## config.mk

```make
export PLATFORM = asap7
export DESIGN_NAME = carry_chain_seq
export DESIGN_NICKNAME = d
export VERILOG_FILES = /design/src/rtl/carry_chain_seq.sv
export SDC_FILE = /design/constraint.sdc
export NUM_CORES = 1
export LEC_CHECK = 0
export ABC_AREA = 1
export ABC_CLOCK_PERIOD_IN_PS = 260
export BUFFER_PORTS_ARGS = -buffer_cell BUFx3_ASAP7_75t_R
export CAP_MARGIN = 20
export CORE_UTILIZATION = 44
export CORNER = TC
export DETAILED_ROUTE_END_ITERATION = 10
export PLACE_DENSITY = 0.8
export RECOVER_POWER = 50
export SLEW_MARGIN = 20
export SYNTH_ARGS = -nofsm -noshare
export SYNTH_HDL_FRONTEND = slang
export SYNTH_SLANG_ARGS = --single-unit
```

## constraint.sdc

```tcl
# times in ps, capacitances in fF
create_clock -name clk -period 260 [get_ports clk]
set_input_delay 39 -clock clk [delete_from_list [all_inputs] [get_ports clk]]
set_output_delay 39 -clock clk [all_outputs]
set_load 0.5 [all_outputs]
```

## src/rtl/carry_chain_seq.sv

```systemverilog
// Multi-word add/subtract sequencer. It splits a wide operation into
// WORD_SIZE slices, least-significant word first, and feeds each slice to an
// external combinational adder stage. Subtraction is done as x + ~y + 1:
// the borrow travels through the adder's ordinary carry path, so the adder's
// own sub mode is never used. Each accepted word produces one registered
// result word with a single output buffer and a ready/valid handshake.
// Chain flags (carry, zero, overflow) are valid on the last word.
module carry_chain_seq #(
    parameter int WORD_SIZE = 16
) (
    input  logic                 clk,
    input  logic                 rst_n,
    input  logic                 in_valid,
    output logic                 in_ready,
    input  logic [WORD_SIZE-1:0] in_x,
    input  logic [WORD_SIZE-1:0] in_y,
    input  logic                 in_sub,
    input  logic                 in_last,
    output logic [WORD_SIZE-1:0] as_x,
    output logic [WORD_SIZE-1:0] as_y,
    output logic                 as_sub,
    output logic                 as_carry,
    output logic                 as_cin,
    input  logic [WORD_SIZE-1:0] as_sum,
    input  logic                 as_cout,
    output logic                 out_valid,
    input  logic                 out_ready,
    output logic [WORD_SIZE-1:0] out_sum,
    output logic                 out_last,
    output logic                 out_c,
    output logic                 out_z,
    output logic                 out_v
);

    typedef enum logic {
        IDLE  = 1'b0,
        CHAIN = 1'b1
    } state_t;

    state_t state;
    state_t state_next;

    logic sub_q;
    logic carry_q;
    logic zacc;
    logic first;
    logic eff_sub;
    logic accept;
    logic zacc_next;
    logic ovf;

    // The adder always runs in plain add mode with its carry input enabled.
    assign as_sub   = 1'b0;
    assign as_carry = 1'b1;

    // A new word can enter whenever the output buffer is empty or draining.
    assign in_ready = !out_valid || out_ready;
    assign accept   = in_valid && in_ready;

    // State register: IDLE means the next accepted word starts a new chain.
    always_ff @(posedge clk or negedge rst_n) begin
        if (!rst_n) begin
            state <= IDLE;
        end else begin
            state <= state_next;
        end
    end

    // Next state: a non-last word enters or stays in CHAIN, a last word ends it.
    always_comb begin
        state_next = state;
        if (accept) begin
            if (in_last) begin
                state_next = IDLE;
            end else begin
                state_next = CHAIN;
            end
        end
    end

    // Adder operands: the operation is picked on the first word, later words
    // take the carry of the previous word as their carry-in.
    always_comb begin
        first   = (state == IDLE);
        eff_sub = first ? in_sub : sub_q;
        as_x    = in_x;
        as_y    = eff_sub ? ~in_y : in_y;
        as_cin  = first ? eff_sub : carry_q;
    end

    // Flag terms derived from the adder result of the word being offered.
    always_comb begin
        zacc_next = (first || zacc) && (as_sum == '0);
        ovf       = (as_x[WORD_SIZE-1] == as_y[WORD_SIZE-1]) &&
                    (as_sum[WORD_SIZE-1] != as_x[WORD_SIZE-1]);
    end

    // Datapath and output buffer: load on accept, otherwise hold and drain.
    always_ff @(posedge clk or negedge rst_n) begin
        if (!rst_n) begin
            out_valid <= 1'b0;
            out_sum   <= '0;
            out_last  <= 1'b0;
            out_c     <= 1'b0;
            out_z     <= 1'b0;
            out_v     <= 1'b0;
            carry_q   <= 1'b0;
            sub_q     <= 1'b0;
            zacc      <= 1'b1;
        end else if (accept) begin
            out_valid <= 1'b1;
            out_sum   <= as_sum;
            out_last  <= in_last;
            out_c     <= as_cout;
            out_z     <= zacc_next;
            out_v     <= ovf;
            carry_q   <= as_cout;
            zacc      <= zacc_next;
            if (first && !in_last) begin
                sub_q <= in_sub;
            end
        end else if (out_ready) begin
            out_valid <= 1'b0;
        end
    end

endmodule

```

Word level (Yosys, flattened, before mapping). Index checks and enable logic that the tools add are counted.

Bits in registers: 24. Bits of input ports: 55.

Equal/unequal tests: 2. Multiplexer cells: 6. Bitwise gates (word level): 2. Reduce and logical (&&, ||, !) cells: 11.

Operator list (count): $logic_not A16 Y1 (1); $mux W16 (1); $not A16 Y16 (1); $mux W1 (5); $logic_and A1 B1 Y1 (4); $logic_not A1 Y1 (2); $logic_or A1 B1 Y1 (2); $reduce_and A2 Y1 (1); $reduce_bool A2 Y1 (1); $eq A1 B1 Y1 (1); $ne A1 B1 Y1 (1); $not A1 Y1 (1).

Longest topological paths before layout. Gate-level depths: netlist of run 1.

Depth after elaboration: 4. Mapped depth: 6.

Worst setup path before layout of run 1. Ideal clock, no wire load.

Path type: reg-to-output. Start: reg state. End: out as_y[10]. Data arrival time: 190.2 ps. Slack: 30.8 ps. Stages on the path, launching flop included: 5. Buffers on the path: 1. Cell sequence: DFFASRHQNx1 > AND2x4 > NOR2x2 > BUFx12f > XNOR2x1.

Cells in the longest elaborated chain, start to end: 2.

RTL lines: start, declared (line 40) `state_t state;`; start signal, assigned (line 65) `state <= state_next;`; $mux W1 (line 85) `eff_sub = first ? in_sub : sub_q;`; $mux W16 (line 87) `as_y = eff_sub ? ~in_y : in_y;`; end, declared (line 20) `output logic [WORD_SIZE-1:0] as_y,`.

Every way passes these cells.

Final worst setup path of run 1.
Start: reg state. End: out as_y[3].

Same word-level chain as after synthesis.

==> results by stage, run 1 <==
Layout:
- The top cell types in the final layout, fill and taps aside, are BUFx3_ASAP7_75t_R, INVx1_ASAP7_75t_R, TIEHIx1_ASAP7_75t_R.
- The number of filler instances in the final layout is 280.
- The layout-stage area growth over the synthesis result is 43.7%.
- The finished layout holds 327 standard cells, fillers aside.
- 0 antenna diodes ended up in the layout.
- The total number of nets in the final design is between 300 and 400.
- With fillers left out, the area of the finished cells amounts to 32.3 um2.
- Of the cells placed in the final design, the portion with a size suffix greater than 1 is around 45%.
- Leaving out fill and tap cells, the most frequent cell in the layout is BUFx3_ASAP7_75t_R.

Worst setup path:
- The critical path starts at state.
- For this design, the slowest cell found on the critical path is DFFASRHQNx1_ASAP7_75t_R.
- The delay contributed by the slowest stage of the critical path is roughly 80 ps.
- The signal on the critical path passes through AND2x4 -> NOR2x2 -> BUFx6f -> XNOR2x2 -> BUFx3.
- The worst register-to-register path has a depth of 8.
- In this run the critical register-to-register path is launched from state.
- The worst setup path is launched from a flip-flop.
- The minimum setup slack among reg-to-reg paths is 30 ps.
- At the worst endpoint, the required time is 221 ps.
- The highest net fanout along the worst path is 5.
- The worst setup path is of the reg2out kind.
- The data arrival time of the worst path is between 200 and 300 ps.
- The reg-to-reg endpoint is out_v.
- In this run the worst setup path terminates at as_y[3].
- The element type at the critical path end is an output port.

Yosys:
- The biggest area consumer among synthesized cells is DFFASRHQNx1_ASAP7_75t_R.
- By area the synthesized netlist is led by DFFASRHQNx1_ASAP7_75t_R, NOR2x1_ASAP7_75t_R, XNOR2x1_ASAP7_75t_R, AO21x1_ASAP7_75t_R, INVx1_ASAP7_75t_R.
- Synthesis instantiated 27 different standard cells from the library.
- After synthesis, the mean cell area works out to 0.134 um2.
- The total number of yosys warnings is 1.
- The synthesized design devotes to its leading area cell type 40.5% of total area.
- The register area share after synthesis is 40.5%.
- The cell count after synthesis is between 150 and 200.
- In this run the cell area of the synthesized design comes to ~22 um2.
- The synthesized design contains 24 register bits.

Die:
- The region available for standard cell placement spans slightly below 50 um2.
- In this run the core area contains 26 standard-cell rows.
- The die area is between 80 and 90 um2.
- In this run the vertical extent of the chip is 9.14 um.
- The die is between 9 and 10 um wide.
- The number of top-level pins is approximately 110.
- The initial core utilization is 45.2%.

Power:
- The clock network burns approximately 14% of the power.
- IR analysis of the VDD net gives a maximum drop of 2.44 mV.
- The internal power summed over all cells is 230 uW.
- The fraction of power spent switching nets is 33.3%.
- For this design the static power due to leakage is roughly 23 nW.
- In this run, flip-flops and latches consume 33.4% of the power.
- The part of the power in combinational logic is 52.9%.
- The net load switching power is roughly 120 uW.
- For this design the ratio of total power to cell area is 10700 nW/um2.
- The total power consumption of the routed design is approximately 350 uW.

Drt:
- For this run, design rule violations remaining after detail routing come to 0.
- The routed design has ~470 um of wire.
- The routed via count is 1646.
- The detail route stage leaves a number of antenna-violating nets equal to 0.
- The detailed router finished its first iteration with 21 violations.
- The wire length per cell after detailed routing is 1.42 um.
- Using the TritonRoute via totals, the vias-per-cell ratio works out to 5.03.
- The first-pass detailed-route iteration total is 3.

STA:
- Subtracting the final worst setup slack from the clock period gives 293 ps.
- The worst-case headroom to the max-slew limit is 65.9%.
- In the finished design, the share of the clock period the worst path needs comes to 113%.
- The worst clock skew on the final layout is 3.44 ps.
- Timing would allow up to 3410 MHz.
- The number of hold violations in the final report is 0.
- The setup slack after layout is -33.0 ps.
- The slew at the pin with the worst max-slew slack is 109 ps.
- The number of slew-limit violations in the final report is 0.
- Setup repair after global routing could not meet its margin everywhere.
- The total of endpoints with negative setup slack in the final report is 17.

Placed design:
- During placement, the flow inserted port buffers numbering just under 80.
- At the end of routability-driven placement, the weighted congestion stood at 0.490.
- At the placement stage, the worst setup path has a slack of 9.74 ps.
- The half-perimeter wire length after placement is 392 um.
- The number of placed instances with taps included is a little over 300.
- The standard cell area after detailed placement is between 30 and 40 um2.

GRT:
- The total routing usage reported by global routing is 7.20%.
- The final global-route overflow total is 0.
- The via count of the first global-routing pass is 1688.
- The pin count of the biggest net entering global routing is 25.
- The first-pass GRT wire length is 786 um.

Run status:
- The flow ran to the end, but the final reports show violations.
- The final reports fail on setup timing.

Clocking:
- In this run the number of H-tree levels came out at 1.
- At the later pin of the worst-skew pair, clock insertion delay measures 49 ps.
- The number of buffers created by CTS is 3.
- The clock tree from TritonCTS is built.
- The deepest clock path buffer count is 2.
- The root cell of the clock tree is BUFx2_ASAP7_75t_R.
- After clock tree synthesis, the clock-pin slew on the worst setup and hold paths is ~41 ps.
- The tree built by TritonCTS fans out to 24 sinks.

Min path:
- The path class of the lowest-slack min-delay path is in2reg.

Flow run:
- Max-cap violations in this run came to 0.
==> routing by layer <==
metal  part of all wire (%)  wire length (um)  track usage [%]
M7                        0                 0                0
M6                        0                 0            0.156
M5                      8.8                41             3.85
M4                       11                52             3.54
M3                       45               210             13.1
M2                       35               161             14.9
==> synthesized netlist by cell type <==
| cell | count |
|---|---|
| AOI21x1_ASAP7_75t_R | 3 |
| OA21x2_ASAP7_75t_R | 1 |
| NOR3x1_ASAP7_75t_R | 2 |
| DFFASRHQNx1_ASAP7_75t_R | 24 |
| BUFx2_ASAP7_75t_R | 18 |
| NOR2x1_ASAP7_75t_R | 20 |
| AO21x1_ASAP7_75t_R | 19 |
| BUFx6f_ASAP7_75t_R | 2 |
| AND2x4_ASAP7_75t_R | 1 |
| NOR2x2_ASAP7_75t_R | 3 |
| NAND3x1_ASAP7_75t_R | 1 |
| OR4x1_ASAP7_75t_R | 1 |
| AOI211x1_ASAP7_75t_R | 1 |
| INVx1_ASAP7_75t_R | 31 |
| AO21x2_ASAP7_75t_R | 3 |
| AND3x1_ASAP7_75t_R | 3 |
| TIEHIx1_ASAP7_75t_R | 1 |
| BUFx3_ASAP7_75t_R | 1 |
| XNOR2x1_ASAP7_75t_R | 10 |
| NAND2x1_ASAP7_75t_R | 5 |
| INVx3_ASAP7_75t_R | 1 |
| TIELOx1_ASAP7_75t_R | 1 |
| OAI21x1_ASAP7_75t_R | 5 |
| OR2x2_ASAP7_75t_R | 1 |
| XNOR2x2_ASAP7_75t_R | 5 |
| AND2x2_ASAP7_75t_R | 2 |
| BUFx12f_ASAP7_75t_R | 2 |
==> critical path, delay by kind of cell, from the launching register on <==
family                    cells  cell delay [ps]
xor gates and xnor gates      1               34
buffers and inverters         2               39
DFF                           1               82
and+or+nand+nor               2               49
==> worst min-delay path by stage <==
stage	start	end	slack, ps	cells after the start
floorplan	rst_n	zacc	12	0
global placement	rst_n	out_sum[3]	49	1
detailed placement	rst_n	out_sum[3]	49	1
CTS	as_sum[0]	out_sum[0]	0.01	2
global route	as_sum[2]	out_sum[2]	0.1	2
finish	in_valid	out_valid	2	2
==> layout make-up <==
type / count / area [um2] / share of cell area, %
inverters: 32 / 1.43 / 4.43
flip-flops and latches: 24 / 9.10 / 28.2
multi-input cells: 86 / 9.74 / 30.2
repair buffers: 103 / 9.04 / 28.0
clock buffers: 3 / 0.219 / 0.678
tie cells: 26 / 1.14 / 3.53
well taps: 52 / 1.52 / 4.70
clock inverters: 1 / 0.0729 / 0.226
==> repair_timing <==
item / in CTS / in global routing
gates resized for setup: 3 / 2
pin swaps: 7 / 1
endpoints found under the setup margin: 17 / 17
setup buffers: 7 / 1
hold buffers: 6 / 6
endpoints found under the hold margin: 29 / 8
==> sequential cells by signal (all words and copies together), names as in the netlist <==
signal     cells
out_sum       16
out_c          1
out_v          1
out_z          1
zacc           1
out_valid      1
out_last       1
state          1
sub_q          1
==> stage by stage <==
step | TNS, ps | util, % | hold slack (ps)
after floorplan | 0 | - | 12.3
after CTS | -451 | 63.8 | 0.0106
after global placement | 0 | 60.6 | 49.0
after global routing | -626 | 64.9 | 0.125
after detailed placement | 0 | 60.6 | 49.0
final | -473 | 64.9 | 2.36
==> kinds of logic after synthesis <==
| family | share of synthesized area (%) |
|---|---|
| buffers and inverters | 16.2 |
| other | 0.390 |
| xor gates and xnor gates | 11.4 |
| and+or+nand+nor | 17.3 |
| AOI/OAI and AO/OA | 14.2 |
| DFF | 40.5 |
==> power by group through the flow <==
stage          sequential (mW)  combinational, mW  clock (mW)
2_1_floorplan            0.118             0.0953           0
3_3_place_gp             0.118              0.165           0
3_5_place_dp             0.119              0.167           0
4_1_cts                  0.116              0.182      0.0482
5_1_grt                  0.117              0.192      0.0514
6_report                 0.115              0.183      0.0473
No activity file was read; power rests on OpenSTA's default activity.
==> inputs of run 2 (changes only) <==
--- a/config.mk
+++ b/config.mk
@@ -14,6 +14,7 @@
 export DETAILED_ROUTE_END_ITERATION = 10
 export PLACE_DENSITY = 0.8
 export RECOVER_POWER = 50
+export REMOVE_ABC_BUFFERS = 1
 export SLEW_MARGIN = 20
 export SYNTH_ARGS = -nofsm -noshare
 export SYNTH_HDL_FRONTEND = slang
==> results by stage, run 2 (same netlist as run 1, synthesis figures left out) <==
Layout:
- The share of post-route cells with drive strength above 1 is 45.4%.
- The register bank with the most flops is out_sum.
- The register with the most flip-flops in the layout has 16 of them.
- Leaving out fill and tap cells, the most frequent cell in the layout is BUFx3_ASAP7_75t_R.
- The total number of nets in the final design is 329.
- Cells fill 65.4% of the core in the end.
- The number of antenna repair diodes is 0.
- The layout-stage area growth over the synthesis result is 44.6%.
- The top cell types in the final layout, fill and taps aside, are BUFx3_ASAP7_75t_R, INVx1_ASAP7_75t_R, TIEHIx1_ASAP7_75t_R.
- The number of filler instances in the final layout is 274.

Worst setup path:
- The highest net fanout along the worst path is 4.
- STA classifies the critical path startpoint as a flip-flop.
- The worst-path cell with the longest stage delay is DFFASRHQNx1_ASAP7_75t_R.
- The cell family contributing the most delay on the critical path is flip-flops.
- The worst setup path is of the reg2out kind.
- The worst setup path is captured at an output port.
- The delay contributed by the slowest stage of the critical path is 82 ps.
- Together, buffers and inverters on the worst path number 2.
- The required time at the worst-slack endpoint is 221 ps.
- For the worst setup path, the data arrival time is 254 ps.
- The critical path goes through AND2x4 -> NOR2x2 -> BUFx6f -> XNOR2x2 -> BUFx3.

STA:
- Setup violations remaining at the end of the flow were counted as 17.
- The number of slew-limit violations in the final report is 0.
- The number of hold violations in the final report is 0.
- Setup repair after global routing could not meet its margin everywhere.
- The worst-case headroom to the max-slew limit is 67.0%.
- At the pin with the least slew margin, the transition time is between 100 and 150 ps.
- The routed design could run at a clock period as short as just under 300 ps.
- The final hold slack is 2.50 ps.
- The achievable frequency is 3410 MHz.
- Setup slack on the critical path of the routed design comes to -33.1 ps.
- The post-route clock period utilization is 113%.
- The worst clock skew on the final layout is 3.22 ps.

Die:
- The row count is 26.
- For this configuration, the core starts out at a cell density of 45.2%.
- The total area inside the core boundary comes to 49.7 um2.
- The die extent in x is between 9 and 10 um.
- Measured along the y axis, the die boundary spans 9.14 um.
- In this run the count of I/O pins placed on the die edge is approximately 110.
- The die area is 83.6 um2.

Run status:
- The flow ran to the end, but the final reports show violations.
- The checks that failed: setup timing.

Clocking:
- TritonCTS built the clock tree.
- After clock tree synthesis, the clock-pin slew on the worst setup and hold paths is 41 ps.
- In this run, CTS created clock tree buffers numbering 3.
- The depth of the CTS H-tree is 1.
- No sink is reached through more buffers than the 2 on the longest clock path.
- The clock reaches the later pin of the worst-skew pair after between 40 and 50 ps.
- CTS saw 24 sinks.
- The root buffer cell chosen for the clock tree is BUFx2_ASAP7_75t_R.

Drt:
- The first routing iteration left 34 violations.
- The wire length reported by the detailed router is 520 um.
- The number of routed nets with antenna violations is 0.
- Before antenna repair, the detailed router went through 2 iterations.
- In the routed design, unresolved DRC markers number 0.
- After detailed routing, the average wire length per cell comes to 1.60 um.
- The routed layout has between 1500 and 2000 vias.
- Dividing the detail-routed via count by the number of cells gives ~5.2.

Power:
- The total power consumption of the routed design is approximately 360 uW.
- The worst IR drop on VDD is 2.46 mV.
- Dividing total power by cell area gives a power density of approximately 11000 nW/um2.
- The cell leakage power is approximately 24 nW.

GRT:
- Entering global routing, the biggest net connects 25 pins.
- The first-pass GRT wire length is 807 um.
- The via count of the first global-routing pass is 1674.
- The total routing usage reported by global routing is 7.51%.
- The total overflow left after global routing is 0.

Min path:
- The worst hold path belongs to the class in2reg.

Placed design:
- In this run the tool buffered the top-level ports with 79 buffer cells.
- The half-perimeter wire length after placement is between 400 and 500 um.
- The congestion estimate from routability-driven global placement came to 0.525.

Flow run:
- Across the run, the number of max-cap violations was 0.
==> run 2: worst paths after layout <==
| kind | startpoint | to | slack (ps) | cells after the start |
|---|---|---|---|---|
| worst min-delay path | as_sum[5] | out_sum[5] | 3 | 2 |
| worst min register to register | out_sum[9] | out_sum[9] | 56 | 1 |
| max in group asynchronous | rst_n | zacc | 190 | 2 |
| min in group asynchronous | rst_n | out_sum[3] | 14 | 2 |
| worst max-delay path | state | as_y[4] | -33 | 5 |
| worst max register to register | state | out_v | 30 | 8 |
==> run 2: final cells by class <==
class	count	area, um2	share of cell area (%)
clock buffer	4	0.394	1.21
inverter	32	1.44	4.45
multi-input combinational	86	9.74	30.0
sequential	24	9.10	28.0
tap	52	1.52	4.67
tie	26	1.14	3.50
timing repair buffer	101	9.13	28.1
==> run 2: metal layers <==
layer  wire [um]  share of wire, %  GRT usage (%)
M7             0                 0              0
M4            44               8.5           3.21
M5            63                12           4.75
M6            20               3.8           2.88
M3           237                46           13.9
M2           154                30           13.6
==> run 2: through the flow <==
| step | std cells | setup WS (ps) | setup TNS (ps) | instance area, um2 |
|---|---|---|---|---|
| 2_1_floorplan | 168 | 9.41 | 0 | 21.3 |
| 3_3_place_gp | 302 | 11.2 | 0 | 30.1 |
| 3_5_place_dp | 302 | 7.08 | 0 | 30.1 |
| 4_1_cts | 316 | -33.9 | -438 | 31.7 |
| 5_1_grt | 325 | -40.7 | -583 | 32.5 |
| 6_report | 325 | -33.1 | -453 | 32.5 |
==> run 2: repair_timing <==
| item | in CTS | in global routing |
|---|---|---|
| hold buffers | 1 | 7 |
| endpoints found under the hold margin | 24 | 7 |
| gates cloned | 1 | 0 |
| setup endpoints to repair | 16 | 17 |
| gates resized for setup | 6 | 2 |
| setup buffers | 8 | 2 |
| pin swaps | 9 | 1 |
==> run 2: report_power, final <==
part	leakage, nW	switching, mW	internal, mW	total, mW
combinational	19.3	0.0719	0.118	0.190
sequential	4.11	0.0115	0.104	0.115
clock	0.443	0.0325	0.0249	0.0574
==> inputs of run 3 (changes only) <==
--- a/config.mk
+++ b/config.mk
@@ -9,10 +9,11 @@
 export ABC_CLOCK_PERIOD_IN_PS = 260
 export BUFFER_PORTS_ARGS = -buffer_cell BUFx3_ASAP7_75t_R
 export CAP_MARGIN = 20
-export CORE_UTILIZATION = 44
+export CORE_UTILIZATION = 45
 export CORNER = TC
+export CTS_BUF_LIST = BUFx2_ASAP7_75t_R BUFx4_ASAP7_75t_R BUFx8_ASAP7_75t_R
 export DETAILED_ROUTE_END_ITERATION = 10
-export PLACE_DENSITY = 0.8
+export PLACE_DENSITY = 0.82
 export RECOVER_POWER = 50
 export REMOVE_ABC_BUFFERS = 1
 export SLEW_MARGIN = 20
==> results by stage, run 3 (same netlist as run 1, synthesis figures left out) <==
Run status:
- The flow ran to the end, but the final reports show violations.
- The final reports fail on setup timing.

Worst setup path:
- The worst register-to-register path ends at out_v.
- The highest net fanout along the worst path is 5.
- The critical path startpoint is state.
- The delay contributed by the slowest stage of the critical path is approximately 82 ps.
- The cell repeated most along the worst path is BUFx3_ASAP7_75t_R.
- The cell family contributing the most delay on the critical path is flip-flops.
- The setup check on the worst reg-to-reg path leaves a slack of 32 ps.
- The signal on the critical path passes through AND2x4 -> NOR2x2 -> BUFx3 -> XNOR2x1 -> BUFx3.
- The slowest stage of the critical path is the DFFASRHQNx1_ASAP7_75t_R cell.
- The element type at the critical path end is an output port.
- The worst setup path is of the reg2out kind.
- In this run the worst setup path terminates at as_y[6].
- The number of buffers and inverters on the critical path is 2.
- For the worst setup path, the data required time is 221 ps.
- The number of cells on the worst reg-to-reg path is 8.
- The category of the worst setup path launch point is a flip-flop.
- The worst register-to-register path begins at state.
- The data arrival time of the worst path is 250 ps.
- Counting buffers and inverters, the worst setup path is 5 cells deep.

Clocking:
- The clock insertion delay at the later pin of the skew report is 49 ps.
- In this run the deepest clock path goes through 2 buffers.
- The clock tree from TritonCTS is built.
- The sink count of the clock tree is 24.
- The clock-pin slew reported for the worst setup and hold paths after clock tree synthesis is 42 ps.
- Buffers inserted during clock tree synthesis total 3.
- CTS built an H-tree with a depth of 1.
- The root cell of the clock tree is BUFx2_ASAP7_75t_R.

Die:
- The floorplan step set the die height to 9.06 um.
- In this run the standard cell core region covers 47.4 um2.
- Once the floorplan was initialized, standard cells occupied 47.4% of the core.
- The die extent in x is 9.06 um.
- The initialized floorplan defines 25 standard-cell rows.
- The floorplan step defined a die boundary enclosing 82.1 um2.
- The number of top-level pins is roughly 110.

Power:
- The analysis attributes to cell leakage a power of approximately 23 nW.
- The fraction of power spent switching nets is 32.1%.
- The clock network power share is approximately 16%.
- Combinational cells account for 51.2% of the total power.
- The worst IR drop on VDD is roughly 3.2 mV.
- The internal power summed over all cells is 241 uW.
- The portion of total power attributed to sequential cells is 32.5%.
- For this design the total switching power over the nets is 114 uW.
- The power per cell area is 11000 nW/um2.

Layout:
- Counting flops per register, the top entry is out_sum.
- In the layout the commonest cells are BUFx3_ASAP7_75t_R, INVx1_ASAP7_75t_R, TIEHIx1_ASAP7_75t_R.
- For this run, the post-layout net count is 330.
- The final core utilization is approximately 68%.
- With fillers left out, the area of the finished cells amounts to about 32 um2.
- The layout-stage area growth over the synthesis result is 43.6%.
- The number of antenna repair diodes is 0.
- The leading cell type in the layout, fill and taps excluded is BUFx3_ASAP7_75t_R.
- The register with the most flip-flops in the layout has 16 of them.
- The share of post-route cells with drive strength above 1 is 45.3%.

STA:
- The final hold slack is 1.61 ps.
- The total of endpoints with negative setup slack in the final report is 17.
- Across the routed clock network, the largest skew measured is ~3.1 ps.
- Setup total negative slack on the finished layout was measured at -451 ps.
- The number of slew-limit violations in the final report was 0.
- In this run the tightest slew margin relative to its limit is 66.7%.
- The post-route clock period utilization is 111%.
- Subtracting the final worst setup slack from the clock period gives 289 ps.
- The slew at the pin with the worst max-slew slack is 107 ps.
- The setup slack after layout is -28.6 ps.
- The number of hold violations in the final report is 0.
- Setup repair after global routing could not meet its margin everywhere.
- The achievable frequency is 3470 MHz.

Drt:
- The M3 wire length is 218 um.
- In the routed layout, each cell is associated on average with a via count of 5.31.
- The DRC violation total after the first TritonRoute iteration is 36.
- The number of routed nets with antenna violations is 0.
- The M4 layer wire length in the routed design is between 60 and 70 um.
- The routed via count is 1722.
- The wire length per cell after detailed routing is between 1.5 and 2 um.
- The number of DRC violations after detailed routing is 0.
- The first-pass detailed-route iteration total is 2.
- The wire length on M2 is 140 um.
- The wire length reported by the detailed router is 506 um.

GRT:
- Entering global routing, the biggest net connects 25 pins.
- The final global-route overflow total is 0.
- The via count of the first global-routing pass is about 1700.
- The first-pass GRT wire length is 760 um.
- The total routing usage reported by global routing is 7.66%.

Min path:
- The path class of the lowest-slack min-delay path is in2reg.
- The origin of the worst min-delay path is as_sum[2].

Placed design:
- In this run the cell area measured after placement is 30.1 um2.
- Input and output buffers added on the ports amount to just under 80.
- The half-perimeter wire length after placement is 405 um.
- Routability-driven placement finished with a final weighted congestion of between 0.5 and 0.6.

Flow run:
- The number of violations of the max-capacitance limit is 0.
-- run 3: layout make-up --
class / count / area, um2
clock buffers: 4 / 0.394
tie cells: 26 / 1.14
repair buffers: 102 / 8.97
fillers: 277 / 15.2
multi-input cells: 86 / 9.74
flip-flops and latches: 24 / 9.10
inverters: 32 / 1.43
well taps: 50 / 1.46
-- run 3: repair_timing --
action                     4_1_cts  5_1_grt
hold buffers                     1       10
setup endpoints to repair       16       17
gates cloned                     1        0
setup buffers                    6        1
hold endpoints to repair        24       10
pin swaps                        7        4
resized for setup                2        2
-- run 3: worst register-to-register path, delay by kind of cell (launching register included) --
kind | cells | stage delay, ps
and+or+nand+nor | 3 | 45
AOI/OAI and AO/OA | 2 | 26
buffers and inverters | 3 | 61
DFF | 1 | 82
-- run 3: how the worst min path moves through the flow --
stage,slack (ps),cells past startpoint,endpoint
after floorplan,12,0,zacc
after global placement,49,1,out_sum[3]
final,2,2,out_sum[2]
after global routing,0.5,2,out_sum[15]
after detailed placement,49,1,out_sum[3]
after CTS,0.1,2,out_c
-- run 3: metrics by stage --
step	std cells	power, mW	worst slack, ps
after global routing	324	0.369	-36.9
after CTS	313	0.354	-28.8
final	324	0.355	-28.6
after global placement	301	0.284	25.2
after floorplan	168	0.199	9.41
after detailed placement	301	0.286	22.8
-- run 3: power groups by stage --
stage | Combinational (mW) | Clock (mW) | Sequential, mW
after detailed placement | 0.168 | 0 | 0.119
after floorplan | 0.0812 | 0 | 0.118
final | 0.182 | 0.0578 | 0.115
after CTS | 0.180 | 0.0585 | 0.116
after global placement | 0.166 | 0 | 0.118
after global routing | 0.191 | 0.0616 | 0.116
-- run 3: metal layers --
layer	vias up	global-route usage, %
M7	-	0
M5	20	5.19
M1	659	-
M4	85	3.62
M6	6	3.87
M2	832	13.8
M3	120	13.3
